===== config.mk =====
export PLATFORM = asap7
export DESIGN_NAME = msg_tx_sequencer
export DESIGN_NICKNAME = d
export VERILOG_FILES = /design/src/rtl/msg_seq_pkg.sv /design/src/rtl/msg_seq_ram.sv /design/src/rtl/msg_tx_sequencer.sv
export SDC_FILE = /design/constraint.sdc
export NUM_CORES = 1
export LEC_CHECK = 0
export BUFFER_PORTS_ARGS = -buffer_cell BUFx4_ASAP7_75t_R
export CAP_MARGIN = 30
export CORE_ASPECT_RATIO = 1.5
export CORE_MARGIN = 1.5
export CORE_UTILIZATION = 30
export CORNER = TC
export CTS_BUF_LIST = BUFx4_ASAP7_75t_R
export DETAILED_ROUTE_END_ITERATION = 10
export GPL_TIMING_DRIVEN = 0
export MAX_ROUTING_LAYER = M5
export PLACE_DENSITY = 0.55
export SLEW_MARGIN = 0
export SYNTH_ARGS = -nofsm -noshare
export SYNTH_HDL_FRONTEND = slang
export SYNTH_SLANG_ARGS = --single-unit
export TNS_END_PERCENT = 1

===== constraint.sdc =====
# times in ps, capacitances in fF
create_clock -name CLK -period 446 [get_ports CLK]
set_input_delay 44.6 -clock CLK [delete_from_list [all_inputs] [get_ports CLK]]
set_output_delay 44.6 -clock CLK [all_outputs]
set_load 1 [all_outputs]

===== src/rtl/msg_seq_pkg.sv =====
// Shared state encoding and default sizes for the message transmit sequencer.
// No logic here, so there is no latency.
// No handshakes here, so there is no backpressure.
package msg_seq_pkg;

    localparam int DEF_DATA_W    = 8;
    localparam int DEF_MSG_DEPTH = 16;

    typedef enum logic [2:0] {
        IDLE     = 3'd0,
        LOAD     = 3'd1,
        SEND     = 3'd2,
        HOLD     = 3'd3,
        WAIT_RDY = 3'd4,
        GAP      = 3'd5
    } seq_state_t;

endpackage


===== src/rtl/msg_seq_ram.sv =====
// Message character store: one write port and one registered read port, contents not reset.
// Read latency is 1 cycle: rd_data reflects rd_addr as presented at the previous edge.
// No backpressure: every write is accepted; gating writes is the caller's job.
module msg_seq_ram
    import msg_seq_pkg::*;
#(
    parameter int DATA_W = DEF_DATA_W,
    parameter int DEPTH  = DEF_MSG_DEPTH,
    localparam int AW    = $clog2(DEPTH)
) (
    input  logic              CLK,
    input  logic              wr_en,
    input  logic [AW-1:0]     wr_addr,
    input  logic [DATA_W-1:0] wr_data,
    input  logic [AW-1:0]     rd_addr,
    output logic [DATA_W-1:0] rd_data
);

    logic [DATA_W-1:0] mem [DEPTH];

    always_ff @(posedge CLK) begin
        if (wr_en) begin
            mem[wr_addr] <= wr_data;
        end
        rd_data <= mem[rd_addr];
    end

endmodule


===== src/rtl/msg_tx_sequencer.sv =====
// Streams a RAM-held string into the UART controller, one character per send/ready handshake.
// Latency: start sampled at edge 1 gives a send pulse after edge 4; each character takes at least 4 cycles.
// Backpressure: waits in LOAD/WAIT_RDY on tx_ready_i; define MSG_SEQ_REPEAT_EN for repeat_i and the GAP loop.
module msg_tx_sequencer
    import msg_seq_pkg::*;
#(
    parameter int DATA_W     = DEF_DATA_W,
    parameter int MSG_DEPTH  = DEF_MSG_DEPTH,
`ifdef MSG_SEQ_REPEAT_EN
    parameter int GAP_CYCLES = 1000,
`endif
    localparam int IDX_W     = $clog2(MSG_DEPTH)
) (
    input  logic              CLK,
    input  logic              RST_N,
    input  logic              start_i,
    input  logic [IDX_W:0]    msg_len_i,
    input  logic              wr_en_i,
    input  logic [IDX_W-1:0]  wr_addr_i,
    input  logic [DATA_W-1:0] wr_data_i,
    input  logic              tx_ready_i,
`ifdef MSG_SEQ_REPEAT_EN
    input  logic              repeat_i,
`endif
    output logic              tx_send_o,
    output logic [DATA_W-1:0] tx_data_o,
    output logic              busy_o,
    output logic              done_o
);

    typedef logic [IDX_W:0] cnt_t;
    localparam cnt_t DEPTH_V = cnt_t'(MSG_DEPTH);

    logic              sync1, sync2, sync3;
    logic              start_rise;
    seq_state_t        state;
    cnt_t              idx;
    cnt_t              len;
    logic [IDX_W-1:0]  rd_addr;
    logic [DATA_W-1:0] rd_data;

`ifdef MSG_SEQ_REPEAT_EN
    localparam int GAP_W = $clog2(GAP_CYCLES + 1);
    logic [GAP_W-1:0] gap_cnt;
`endif

    always_ff @(posedge CLK or negedge RST_N) begin
        if (!RST_N) begin
            sync1 <= 1'b0;
            sync2 <= 1'b0;
            sync3 <= 1'b0;
        end else begin
            sync1 <= start_i;
            sync2 <= sync1;
            sync3 <= sync2;
        end
    end

    assign start_rise = sync2 & ~sync3;

    // Address the index the FSM will hold after the coming edge, so the
    // registered read data is already valid in the first LOAD cycle.
    always_comb begin
        rd_addr = '0;
        case (state)
            SEND:                 rd_addr = idx[IDX_W-1:0] + 1'b1;
            LOAD, HOLD, WAIT_RDY: rd_addr = idx[IDX_W-1:0];
            default:              rd_addr = '0;
        endcase
    end

    msg_seq_ram #(
        .DATA_W (DATA_W),
        .DEPTH  (MSG_DEPTH)
    ) u_ram (
        .CLK     (CLK),
        .wr_en   (wr_en_i & ~busy_o),
        .wr_addr (wr_addr_i),
        .wr_data (wr_data_i),
        .rd_addr (rd_addr),
        .rd_data (rd_data)
    );

    always_ff @(posedge CLK or negedge RST_N) begin
        if (!RST_N) begin
            state     <= IDLE;
            idx       <= '0;
            len       <= '0;
            busy_o    <= 1'b0;
            done_o    <= 1'b0;
            tx_send_o <= 1'b0;
            tx_data_o <= '0;
`ifdef MSG_SEQ_REPEAT_EN
            gap_cnt   <= '0;
`endif
        end else begin
            tx_send_o <= 1'b0;
            done_o    <= 1'b0;
            case (state)
                IDLE: begin
                    // An edge coinciding with the previous pass's done pulse is dropped.
                    if (start_rise && !done_o) begin
                        if (msg_len_i == '0) begin
                            done_o <= 1'b1;
                        end else begin
                            len    <= (msg_len_i > DEPTH_V) ? DEPTH_V : msg_len_i;
                            idx    <= '0;
                            busy_o <= 1'b1;
                            state  <= LOAD;
                        end
                    end
                end
                LOAD: begin
                    if (tx_ready_i) begin
                        tx_data_o <= rd_data;
                        tx_send_o <= 1'b1;
                        state     <= SEND;
                    end
                end
                SEND: begin
                    idx   <= idx + 1'b1;
                    state <= HOLD;
                end
                HOLD: begin
                    state <= WAIT_RDY;
                end
                WAIT_RDY: begin
                    if (tx_ready_i) begin
                        if (idx < len) begin
                            state <= LOAD;
                        end else begin
                            done_o <= 1'b1;
`ifdef MSG_SEQ_REPEAT_EN
                            if (repeat_i) begin
                                gap_cnt <= '0;
                                state   <= GAP;
                            end else begin
                                busy_o <= 1'b0;
                                state  <= IDLE;
                            end
`else
                            busy_o <= 1'b0;
                            state  <= IDLE;
`endif
                        end
                    end
                end
`ifdef MSG_SEQ_REPEAT_EN
                GAP: begin
                    if (gap_cnt == GAP_W'(GAP_CYCLES - 1)) begin
                        idx   <= '0;
                        state <= LOAD;
                    end else begin
                        gap_cnt <= gap_cnt + 1'b1;
                    end
                end
`endif
                default: begin
                    busy_o <= 1'b0;
                    state  <= IDLE;
                end
            endcase
        end
    end

endmodule

==> metrics.md, run 1 <==
| Metric | Value |
|---|---|
| Cells after Synth | `roughly 860` |
| Cts repair resizes | `0` |
| Placed cell area | `between 100 and 150 sq um` |
| Die width | `19.1 um` |
| Finished Core Util | `33.8%` |
| Via density | `7.04` |
| Post-route cell area | `130 sq um` |
| GP Congestion | `0.687` |
| Startpoint types | `flip-flop` |
| Die ar. | `519 sq um` |
| Max Cap Violations | `0` |
| Initial core utilization | `between 30% and 40%` |
| Mapped Area | `approximately 120 sq um` |
| ANT nets after route | `0` |
| First drt pass iteration count | `5` |
| CP required | `510 ps` |
| Nets | `978` |
| Unrepaired setup endpoints after global routing | `false` |
| Worst hold path class | `primary input to flip-flop` |
| Ys async rst share | `16.6%` |
| Filler Cell Count | `1860` |
| Final setup TNS | `0 ps` |
| First-pass GRT wire length | `4420 um` |
| Root buffer cell | `BUFx4` |
| Clk buf depth | `2` |
| Max VDD drop | `0.00554 V` |
| Worst-skew pair later-pin latency | `80 ps` |
| CTS sink cnt | `163` |
| FP Rows | `between 80 and 90` |
| IO Pins | `33` |
| Fin crit share | `85.4%` |
| # DRC | `0` |
| CORE AREA | `385 sq um` |
| Critical Path AT | `between 400 and 500 ps` |
| Vias in the first global route | `7504` |
| Hold Vio Cnt, Final | `0` |
| Rel. slew slack | `63.5%` |
| Setup Crit Path Kind | `flip-flop to flip-flop` |
| # diodes | `0` |
| Register Area | `49.9 sq um` |
| Routed len/inst | `2.63 um` |
| GRT Util Overall | `roughly 9.2%` |
| P_leak | `about 110 nW` |
| Status | `complete, no violations` |
| Final setup viols | `0` |
| Register area share after synthesis | `42.8%` |
| Dominant synthesized flop cell | `DFFHQNx1` |
| CP Max Fanout | `10` |
| Synth-to-layout area growth | `11.7%` |
| Startpoint of the worst hold path | `msg_len_i[4]` |
| # port buffers | `30` |
| Seq cells post-synth | `roughly 160` |
| CTS tree | `done` |
| Clock skew | `5.88 ps` |
| Post-Syn Area per Cell | `0.135 sq um` |
| Post-synth cell types | `slightly above 40` |
| Tmin final | `approximately 380 ps` |
| CP Launch Point | `state[2]$_DFFE_PN0P_` |
| Global route total overflow | `0` |
| Worst slew pin tran | `117 ps` |
| Multi-input gate area | `between 50 and 60 sq um` |
| CTS buffer count | `17` |
| Largest net degree at the start of global routing | `28` |
| Achievable Freq | `2.62 GHz` |
| DP HPWL | `roughly 2300 um` |
| P per Cell Area | `16600 nW/um^2` |
| Vias | `8071` |
| Reg clk slew, reported paths | `25 ps` |
| DR iter-0 viols | `184` |
| Syn. warnings | `1` |
| Share of cells above drive strength 1 | `36.6%` |
| Reg-to-Reg Start | `state[2]$_DFFE_PN0P_` |
| Slew Viols, Final | `0` |
| Final WL | `3020 um` |
| # H-tree levels | `4` |
| Crit. End Element | `flip-flop` |
| Die height | `27.2 um` |
-- cells in the mapped netlist, types with 3 or more instances --
library cell | n | area, sq um
NOR2x1 | 58 | 5.07
OAI22x1 | 13 | 1.90
AOI22x1 | 5 | 0.729
OR3x1 | 32 | 2.80
AO221x1 | 11 | 1.60
NAND3x1 | 3 | 0.481
AND2x2 | 44 | 3.85
NAND2x1 | 115 | 10.1
OA211x2 | 18 | 2.10
OR2x2 | 7 | 0.612
BUFx4f | 5 | 0.583
AO21x1 | 83 | 7.26
OA21x2 | 101 | 10.3
AND3x1 | 12 | 1.05
BUFx6f | 6 | 0.875
DFFASRHQNx1 | 27 | 10.2
DFFHQNx1 | 136 | 39.7
INVx1 | 47 | 2.06
AOI21x1 | 13 | 1.52
OA22x2 | 12 | 1.75
OAI21x1 | 11 | 1.28
AND4x1 | 5 | 0.510
BUFx3 | 5 | 0.437
AO222x2 | 5 | 0.875
AO32x1 | 8 | 0.933
OA222x2 | 10 | 1.75
BUFx2 | 50 | 3.65
-- final timing paths --
check	endpoint	cells past startpoint	slack [ps]
worst max-delay path	u_ram.rd_data[3]$_DFF_P_	9	65
worst min-delay path	len[4]$_DFFE_PN0P_	3	10
worst max register to register	u_ram.rd_data[3]$_DFF_P_	9	65
worst min register to register	sync2$_DFF_PN0_	1	46
max in group asynchronous	tx_data_o[6]$_DFFE_PN0P_	3	397
min in group asynchronous	len[2]$_DFFE_PN0P_	3	17
-- worst max-delay path: stages, from the launching register on --
cell	delay, ps
DFFASRHQNx1	86
INVx1	39
AND4x1	38
BUFx3	30
NOR2x2	22
BUFx2	39
AND2x2	30
AO21x1	25
OA211x2	34
OAI22x1	15
-- flip-flops by register name, indices dropped and copies added (netlist names) --
signal,count
u_ram.rd_data,8
tx_data_o,8
state,3
len,5
sync3,1
u_ram.mem,128
sync1,1
sync2,1
idx,5
done_o,1
busy_o,1
tx_send_o,1
-- cells by family (layout without fill, tap and decap cells) --
group,after synthesis,count (layout),synth area share (%)
AO/OA/AOI/OAI,296,296,28.3
XOR/XNOR,1,1,0.137
adder cells (fa/ha/maj),2,2,0.225
buffers and inverters,116,197,6.84
flip-flops,163,163,42.8
other,1,27,0.0375
AND/OR/NAND/NOR,283,283,21.7
-- through the flow --
stage	power (mW)	hold WS (ps)	worst slack, ps	instances
CTS	2.17	0.114	68.4	1146
global placement	1.94	47.6	70.0	1096
floorplan	1.76	23.4	112	888
global route	2.24	1.87	54.2	1147
detailed placement	1.94	47.7	71.6	1096
finish	2.17	10.4	65.0	1147
-- layout make-up --
class	count	area share (%)
well taps	178	3.98
repair buffers	49	3.41
clock buffers	19	1.49
plain buffers	67	4.45
flip-flops and latches	163	38.3
clock inverters	13	0.694
tie cells	27	0.907
inverters	49	1.67
multi-input cells	582	45.1
-- layer usage --
layer	track usage, %	vias up	wire, um
M6	-	0	0
M3	17.0	265	1750
M4	1.71	40	135
M2	13.1	4620	1060
M1	-	3146	-
M5	1.79	0	74
M7	-	-	0
-- where the power goes --
group          switching (mW)  leakage (nW)  internal, mW
clock network           0.155          3.19        0.0858
registers               0.158          35.2         0.765
logic                   0.457          69.9         0.545
total                   0.771           108          1.40
-- placed cells by master, fill, tap and decap left out, types with 7 or more instances in the layout --
cell / netlist / final
OA222x2: 10 / 10
INVx1: 47 / 47
OR2x2: 7 / 7
NAND2x1: 115 / 115
AO32x1: 8 / 8
DFFHQNx1: 136 / 136
AND3x1: 12 / 12
BUFx4: 0 / 49
OA21x2: 101 / 101
AO21x1: 83 / 83
TIEHIx1: 1 / 27
NOR2x1: 58 / 58
INVx2: 2 / 10
AOI21x1: 13 / 13
DFFASRHQNx1: 27 / 27
OR3x1: 32 / 32
AND2x2: 44 / 44
OAI21x1: 11 / 11
OA211x2: 18 / 18
BUFx2: 50 / 69
OA22x2: 12 / 12
AO221x1: 11 / 11
OAI22x1: 13 / 13
-- repair_timing --
action | CTS | global route
hold buffers | 18 | 1
setup buffers | 0 | 0
endpoints found under the hold margin | 78 | 1
No activity file was read; power rests on OpenSTA's default activity.
==> run 2: changes to the inputs <==
- CORE_UTILIZATION: 30 -> 64
- PLACE_DENSITY: 0.55 -> 0.92
==> run 2 against run 1 <==
  * Maximum frequency rose by 1.1%
  * Sequential power barely moved
  * Count of clock-buffer cells in the layout fell by 1
  * Sequential share of layout area fell by 0.13 points
  * Die area fell by 47%
  * Clock skew rose by 0.97 ps
  * Core utilization rose by 40 points
  * Critical endpoint unchanged
  * Largest cell class unchanged
==> metrics.md, run 2 (synthesis results as in run 1) <==
| Metric | Value |
|---|---|
| P_leak | `109 nW` |
| Cts repair resizes | `0` |
| Finished Core Util | `73.6%` |
| DP HPWL | `1900 um` |
| Final cell count without fillers | `1087` |
| Largest net degree at the start of global routing | `28` |
| CTS tree | `done` |
| Slew Viols, Final | `0` |
| Register Area | `approximately 50 sq um` |
| # H-tree levels | `4` |
| M3 Use GR | `25.4%` |
| Routed len/inst | `2.33 um` |
| DR iter-0 viols | `235` |
| Final WL | `2530 um` |
| Multi-input gate area | `~60 sq um` |
| Placed cell area | `approximately 120 sq um` |
| Regs by FF count | `u_ram.mem x128, tx_data_o x8, u_ram.rd_data x8` |
| Reg clk slew, reported paths | `about 28 ps` |
| Startpoint types | `flip-flop` |
| Via density | `7.59` |
| GRT busiest layer | `M3` |
| Die width | `14.0 um` |
| Most common library cell in the layout ignoring fill and taps | `DFFHQNx1` |
| P per Cell Area | `16800 nW/um^2` |
| Final setup viols | `0` |
| Max FFs per register | `128` |
| Startpoint of the worst hold path | `start_i` |
| Setup WS pre-CTS | `80.7 ps` |
| Vias in the first global route | `7604` |
| First-pass GRT wire length | `3890 um` |
| Initial core utilization | `65.7%` |
| Die ar. | `about 270 sq um` |
| # diodes | `0` |
| Vias | `about 8300` |
| CORE AREA | `~180 sq um` |
| Rel. slew slack | `63.5%` |
| IO Pins | `33` |
| FP Rows | `60` |
| Setup Crit Path Kind | `flip-flop to flip-flop` |
| Clock skew | `6.86 ps` |
| First drt pass iteration count | `4` |
| Final WS setup | `69.3 ps` |
| Global route total overflow | `0` |
| Worst hold path class | `primary input to flip-flop` |
| R2R Setup Slk | `69 ps` |
| # port buffers | `30` |
| Achievable Freq | `2.65 GHz` |
| Synth-to-layout area growth | `12.1%` |
| Filler Cell Count | `857` |
| WHS | `4.46 ps` |
| # DRC | `0` |
| Reg-to-reg endpoint | `u_ram.rd_data[3]$_DFF_P_` |
| Crit. End Element | `flip-flop` |
| GP Congestion | `about 0.7` |
| Fin crit share | `84.5%` |
| GRT Util Overall | `14.6%` |
| Hold Vio Cnt, Final | `0` |
| GRT M2 Usage | `22.1%` |
| Top reg by flops | `u_ram.mem` |
| Worst-skew pair later-pin latency | `81 ps` |
| Cells on worst reg2reg path | `9` |
| Status | `complete, no violations` |
| CTS sink cnt | `163` |
| Worst Hold Endpoint | `sync1$_DFF_PN0_` |
| Share of cells above drive strength 1 | `36.5%` |
| Hold depth | `3` |
| Critical Path AT | `441 ps` |
| Unrepaired setup endpoints after global routing | `false` |
| Nets | `between 900 and 1000` |
| Reg-to-Reg Start | `state[2]$_DFFE_PN0P_` |
| Max VDD drop | `0.00874 V` |
| CP required | `approximately 510 ps` |
| Clk buf depth | `2` |
| M4 GRT Util | `2.11%` |
| Die height | `19.5 um` |
| CP Max Fanout | `10` |
| Max Cap Violations | `0` |
| Post-route cell area | `131 sq um` |
| Most frequent cells in the layout | `DFFHQNx1 (136), NAND2x1 (115), OA21x2 (101), AO21x1 (83), BUFx2 (67)` |
| CTS buffer count | `17` |
| ANT nets after route | `0` |
| Final Power | `2.20 mW` |
| Tmin final | `377 ps` |
| Placed Cells | `1038` |
| Final setup TNS | `0 ps` |
| Worst slew pin tran | `117 ps` |
| Root buffer cell | `BUFx4` |
run 2: cell count changes in the layout (fill, tap and decap cells not counted), sizes merged:
cell     change
CKINVDC      +8
INV          -7
BUF          -3
run 2: layer usage:
layer | wire length, um | vias to the layer above | part of all wire, %
M1 | - | 3142 | -
M2 | 798 | 4444 | 32
M3 | 1380 | 572 | 55
M4 | 219 | 97 | 8.7
M5 | 129 | 0 | 5.1
M6 | 0 | 0 | 0
M7 | 0 | - | 0
run 2: report_power, final:
part           switching [mW]  internal [mW]
logic                   0.453          0.545
clock network           0.186         0.0966
registers               0.157          0.764
run 2: worst max path at each step:
stage,startpoint,endpoint,cells after the start
6_report,state[2]$_DFFE_PN0P_,u_ram.rd_data[3]$_DFF_P_,9
5_1_grt,state[2]$_DFFE_PN0P_,u_ram.rd_data[3]$_DFF_P_,9
4_1_cts,state[2]$_DFFE_PN0P_,u_ram.rd_data[3]$_DFF_P_,9
3_5_place_dp,state[2]$_DFFE_PN0P_,u_ram.rd_data[3]$_DFF_P_,9
3_3_place_gp,state[2]$_DFFE_PN0P_,u_ram.rd_data[3]$_DFF_P_,9
2_1_floorplan,state[2]$_DFFE_PN0P_,u_ram.rd_data[7]$_DFF_P_,9
run 2: cell type report:
class                           count  area share [%]
Buffer                             67            4.44
Clock buffer                       18            1.41
Clock inverter                     14            2.52
Inverter                           49            1.66
Multi-Input combinational cell    582            44.9
Sequential cell                   163            38.2
Tap cell                          120            2.68
Tie cell                           27           0.903
Timing Repair Buffer               47            3.29
run 2: timing repair:
| item | CTS | global route |
|---|---|---|
| hold buffers | 15 | 2 |
| endpoints found under the hold margin | 74 | 2 |
| setup buffers | 0 | 0 |
run 2: worst max-delay path: stages, from the launching register on:
cell	delay [ps]
DFFASRHQNx1	88
INVx1	38
AND4x1	37
BUFx3	30
NOR2x2	21
BUFx2	38
AND2x2	30
AO21x1	25
OA211x2	34
OAI22x1	14
==> run 3: changes to the inputs <==
- CORE_UTILIZATION: 64 -> 57
- PLACE_DENSITY: 0.92 -> 0.87
- clock period: 446 -> 330 ps (I/O delays scaled with it)
==> run 3 against run 2 <==
  * Core utilization fell by 7.8 points
  * Total power rose by 38%
  * Register-to-register slack got worse by 90 ps
  * Clock power rose by 29%
  * Critical path depth did not move
  * Sequential share of layout area fell by 0.53 points
  * Flip-flop and latch count did not move
  * Critical endpoint is now u_ram.rd_data[5]$_DFF_P_
  * Hold slack got worse by 4.9 ps
  * Non-clock buffer count rose by 18
  * The run now ends with negative hold slack, negative setup slack unresolved
  * Final cell count rose by 2.4%
==> metrics.md, run 3 (synthesis results as in run 1) <==
| Metric | Value |
|---|---|
| Achievable Freq | `2.85 GHz` |
| Vias in the first global route | `7759` |
| Critical Path AT | `424 ps` |
| Worst hold path class | `primary input to asynchronous set/reset pin` |
| Clock skew | `5.73 ps` |
| # diodes | `0` |
| First drt pass iteration count | `4` |
| Combinational Power Share | `a little under half` |
| DR iter-0 viols | `253` |
| CTS buffer count | `17` |
| Max Cap Violations | `0` |
| Max VDD drop | `0.00607 V` |
| Setup WS pre-CTS | `-33.7 ps` |
| Reg clk slew, reported paths | `31 ps` |
| # DRC | `0` |
| FP Rows | `64` |
| Nets | `approximately 990` |
| Final WS setup | `-21.2 ps` |
| Die height | `20.5 um` |
| P_leak | `114 nW` |
| Rel. slew slack | `62.2%` |
| Final WL | `roughly 2600 um` |
| Die ar. | `301 sq um` |
| Initial core utilization | `57.9%` |
| CP Launch Point | `state[0]$_DFFE_PN0P_` |
| # H-tree levels | `4` |
| Max FFs per register | `~130` |
| Critical Path, Cell by Cell | `BUFx6f -> AND2x4 -> AOI21x1 -> BUFx3 -> OAI22x1 -> AO222x2 -> OR3x1 -> OA211x2 -> AO32x1` |
| Filler Cell Count | `968` |
| Final setup viols | `8` |
| # port buffers | `30` |
| Via density | `roughly 7.4` |
| Regs by FF count | `u_ram.mem x128, tx_data_o x8, u_ram.rd_data x8` |
| Tmin final | `351 ps` |
| Crit. End Element | `flip-flop` |
| Fin crit share | `106%` |
| CTS sink cnt | `163` |
| DP HPWL | `1910 um` |
| Largest net degree at the start of global routing | `28` |
| Sw Pwr | `1.08 mW` |
| First-pass GRT wire length | `between 4000 and 5000 um` |
| Status | `finished with violations` |
| Placed cell area | `between 100 and 150 sq um` |
| CORE AREA | `a little over 200 sq um` |
| ANT nets after route | `0` |
| Flop pwr share | `41.2%` |
| Setup Crit Path Kind | `flip-flop to flip-flop` |
| Switching Share | `35.7%` |
| Startpoint types | `flip-flop` |
| Clock power share | `a little under an eighth` |
| Share of cells above drive strength 1 | `38.4%` |
| P per Cell Area | `22900 nW/um^2` |
| Pint | `1.95 mW` |
| Worst path max stage delay | `83 ps` |
| Vias | `8249` |
| Unrepaired setup endpoints after global routing | `true` |
| Most common library cell in the layout ignoring fill and taps | `DFFHQNx1` |
| Die width | `14.7 um` |
| Post-route cell area | `133 sq um` |
| IO Pins | `33` |
| CTS tree | `done` |
| Most frequent cells in the layout | `DFFHQNx1 (136), NAND2x1 (113), OA21x2 (101), AO21x1 (83), BUFx2 (69)` |
| Top reg by flops | `u_ram.mem` |
| Global route total overflow | `0` |
| Failing checks | `negative hold slack, negative setup slack` |
| Clk buf depth | `2` |
| Synth-to-layout area growth | `13.6%` |
| Slew Viols, Final | `0` |
| WHS | `-0.474 ps` |
| Crit-path slowest cell | `DFFASRHQNx1` |
| GRT Util Overall | `13.7%` |
| Hold Vio Cnt, Final | `1` |
| Finished Core Util | `65.8%` |
| GP Congestion | `roughly 0.66` |
| Worst slew pin tran | `121 ps` |
| Routed len/inst | `2.34 um` |
| Root buffer cell | `BUFx4` |
| CP Max Fanout | `5` |
| CP required | `403 ps` |
| Worst-skew pair later-pin latency | `79 ps` |
| Reg-to-Reg Start | `state[0]$_DFFE_PN0P_` |
## run 3: cell types whose count changed in the layout (fill, tap and decap cells not counted), sizes merged
cell | previous run | this run
INV | 55 | 60
CKINVDC | 8 | 4
BUF | 132 | 149
## run 3: critical path: cells and delay by family (launching register included)
kind                   cells  cell delay [ps]
AO/OA/AOI/OAI              5              149
flip-flops                 1               83
buffers and inverters      2               61
AND/OR/NAND/NOR            2               50
## run 3: layout make-up
cell class / instances / area, sq um / share of cell area [%]
Multi-Input combinational cell: 582 / 59.1 / 44.6
Clock buffer: 17 / 1.74 / 1.31
Clock inverter: 15 / 2.39 / 1.80
Tie cell: 27 / 1.18 / 0.891
Sequential cell: 163 / 49.9 / 37.6
Tap cell: 128 / 3.73 / 2.82
Timing Repair Buffer: 65 / 5.86 / 4.42
Buffer: 67 / 6.44 / 4.86
Inverter: 49 / 2.22 / 1.67
## run 3: final timing paths
kind                                             end  slack (ps)  cells past startpoint
max in group asynchronous   tx_data_o[0]$_DFFE_PN0P_         290                      3
min in group CLK           u_ram.mem[3][0]$_DFFE_PP_           5                      3
setup / recovery            u_ram.rd_data[5]$_DFF_P_         -21                      9
setup reg to reg            u_ram.rd_data[5]$_DFF_P_         -21                      9
hold / removal                    len[4]$_DFFE_PN0P_        -0.5                      3
hold reg to reg                      sync2$_DFF_PN0_          46                      1
## run 3: routing by layer
metal	GRT usage, %	routed length (um)	vias up
M5	4.00	123	0
M1	-	-	3178
M6	-	0	0
M7	-	0	-
M2	21.1	858	4529
M3	23.7	1430	470
M4	2.01	197	72
## run 3: power by group through the flow
stage | Clock (mW) | Sequential [mW] | Combinational (mW)
2_1_floorplan | 0 | 1.24 | 1.15
3_3_place_gp | 0 | 1.27 | 1.31
3_5_place_dp | 0 | 1.27 | 1.32
4_1_cts | 0.361 | 1.25 | 1.41
5_1_grt | 0.376 | 1.26 | 1.47
6_report | 0.363 | 1.25 | 1.42
## run 3: through the flow
| step | instances | hold WS, ps | total power, mW | setup TNS, ps |
|---|---|---|---|---|
| after global routing | 1113 | 0.191 | 3.11 | -173 |
| after global placement | 1046 | 45.1 | 2.58 | -218 |
| after floorplan | 888 | 11.8 | 2.39 | -0.877 |
| final | 1113 | -0.474 | 3.03 | -146 |
| after CTS | 1112 | 1.08 | 3.01 | -86.8 |
| after detailed placement | 1046 | 45.7 | 2.59 | -226 |
## run 3: what timing repair did
action / 4_1_cts / 5_1_grt
hold buffers: 21 / 1
hold endpoints to repair: 83 / 1
pin swaps: 6 / 2
gates cloned: 3 / 0
gates resized for setup: 26 / 1
setup buffers: 10 / 0
endpoints found under the setup margin: 8 / 8
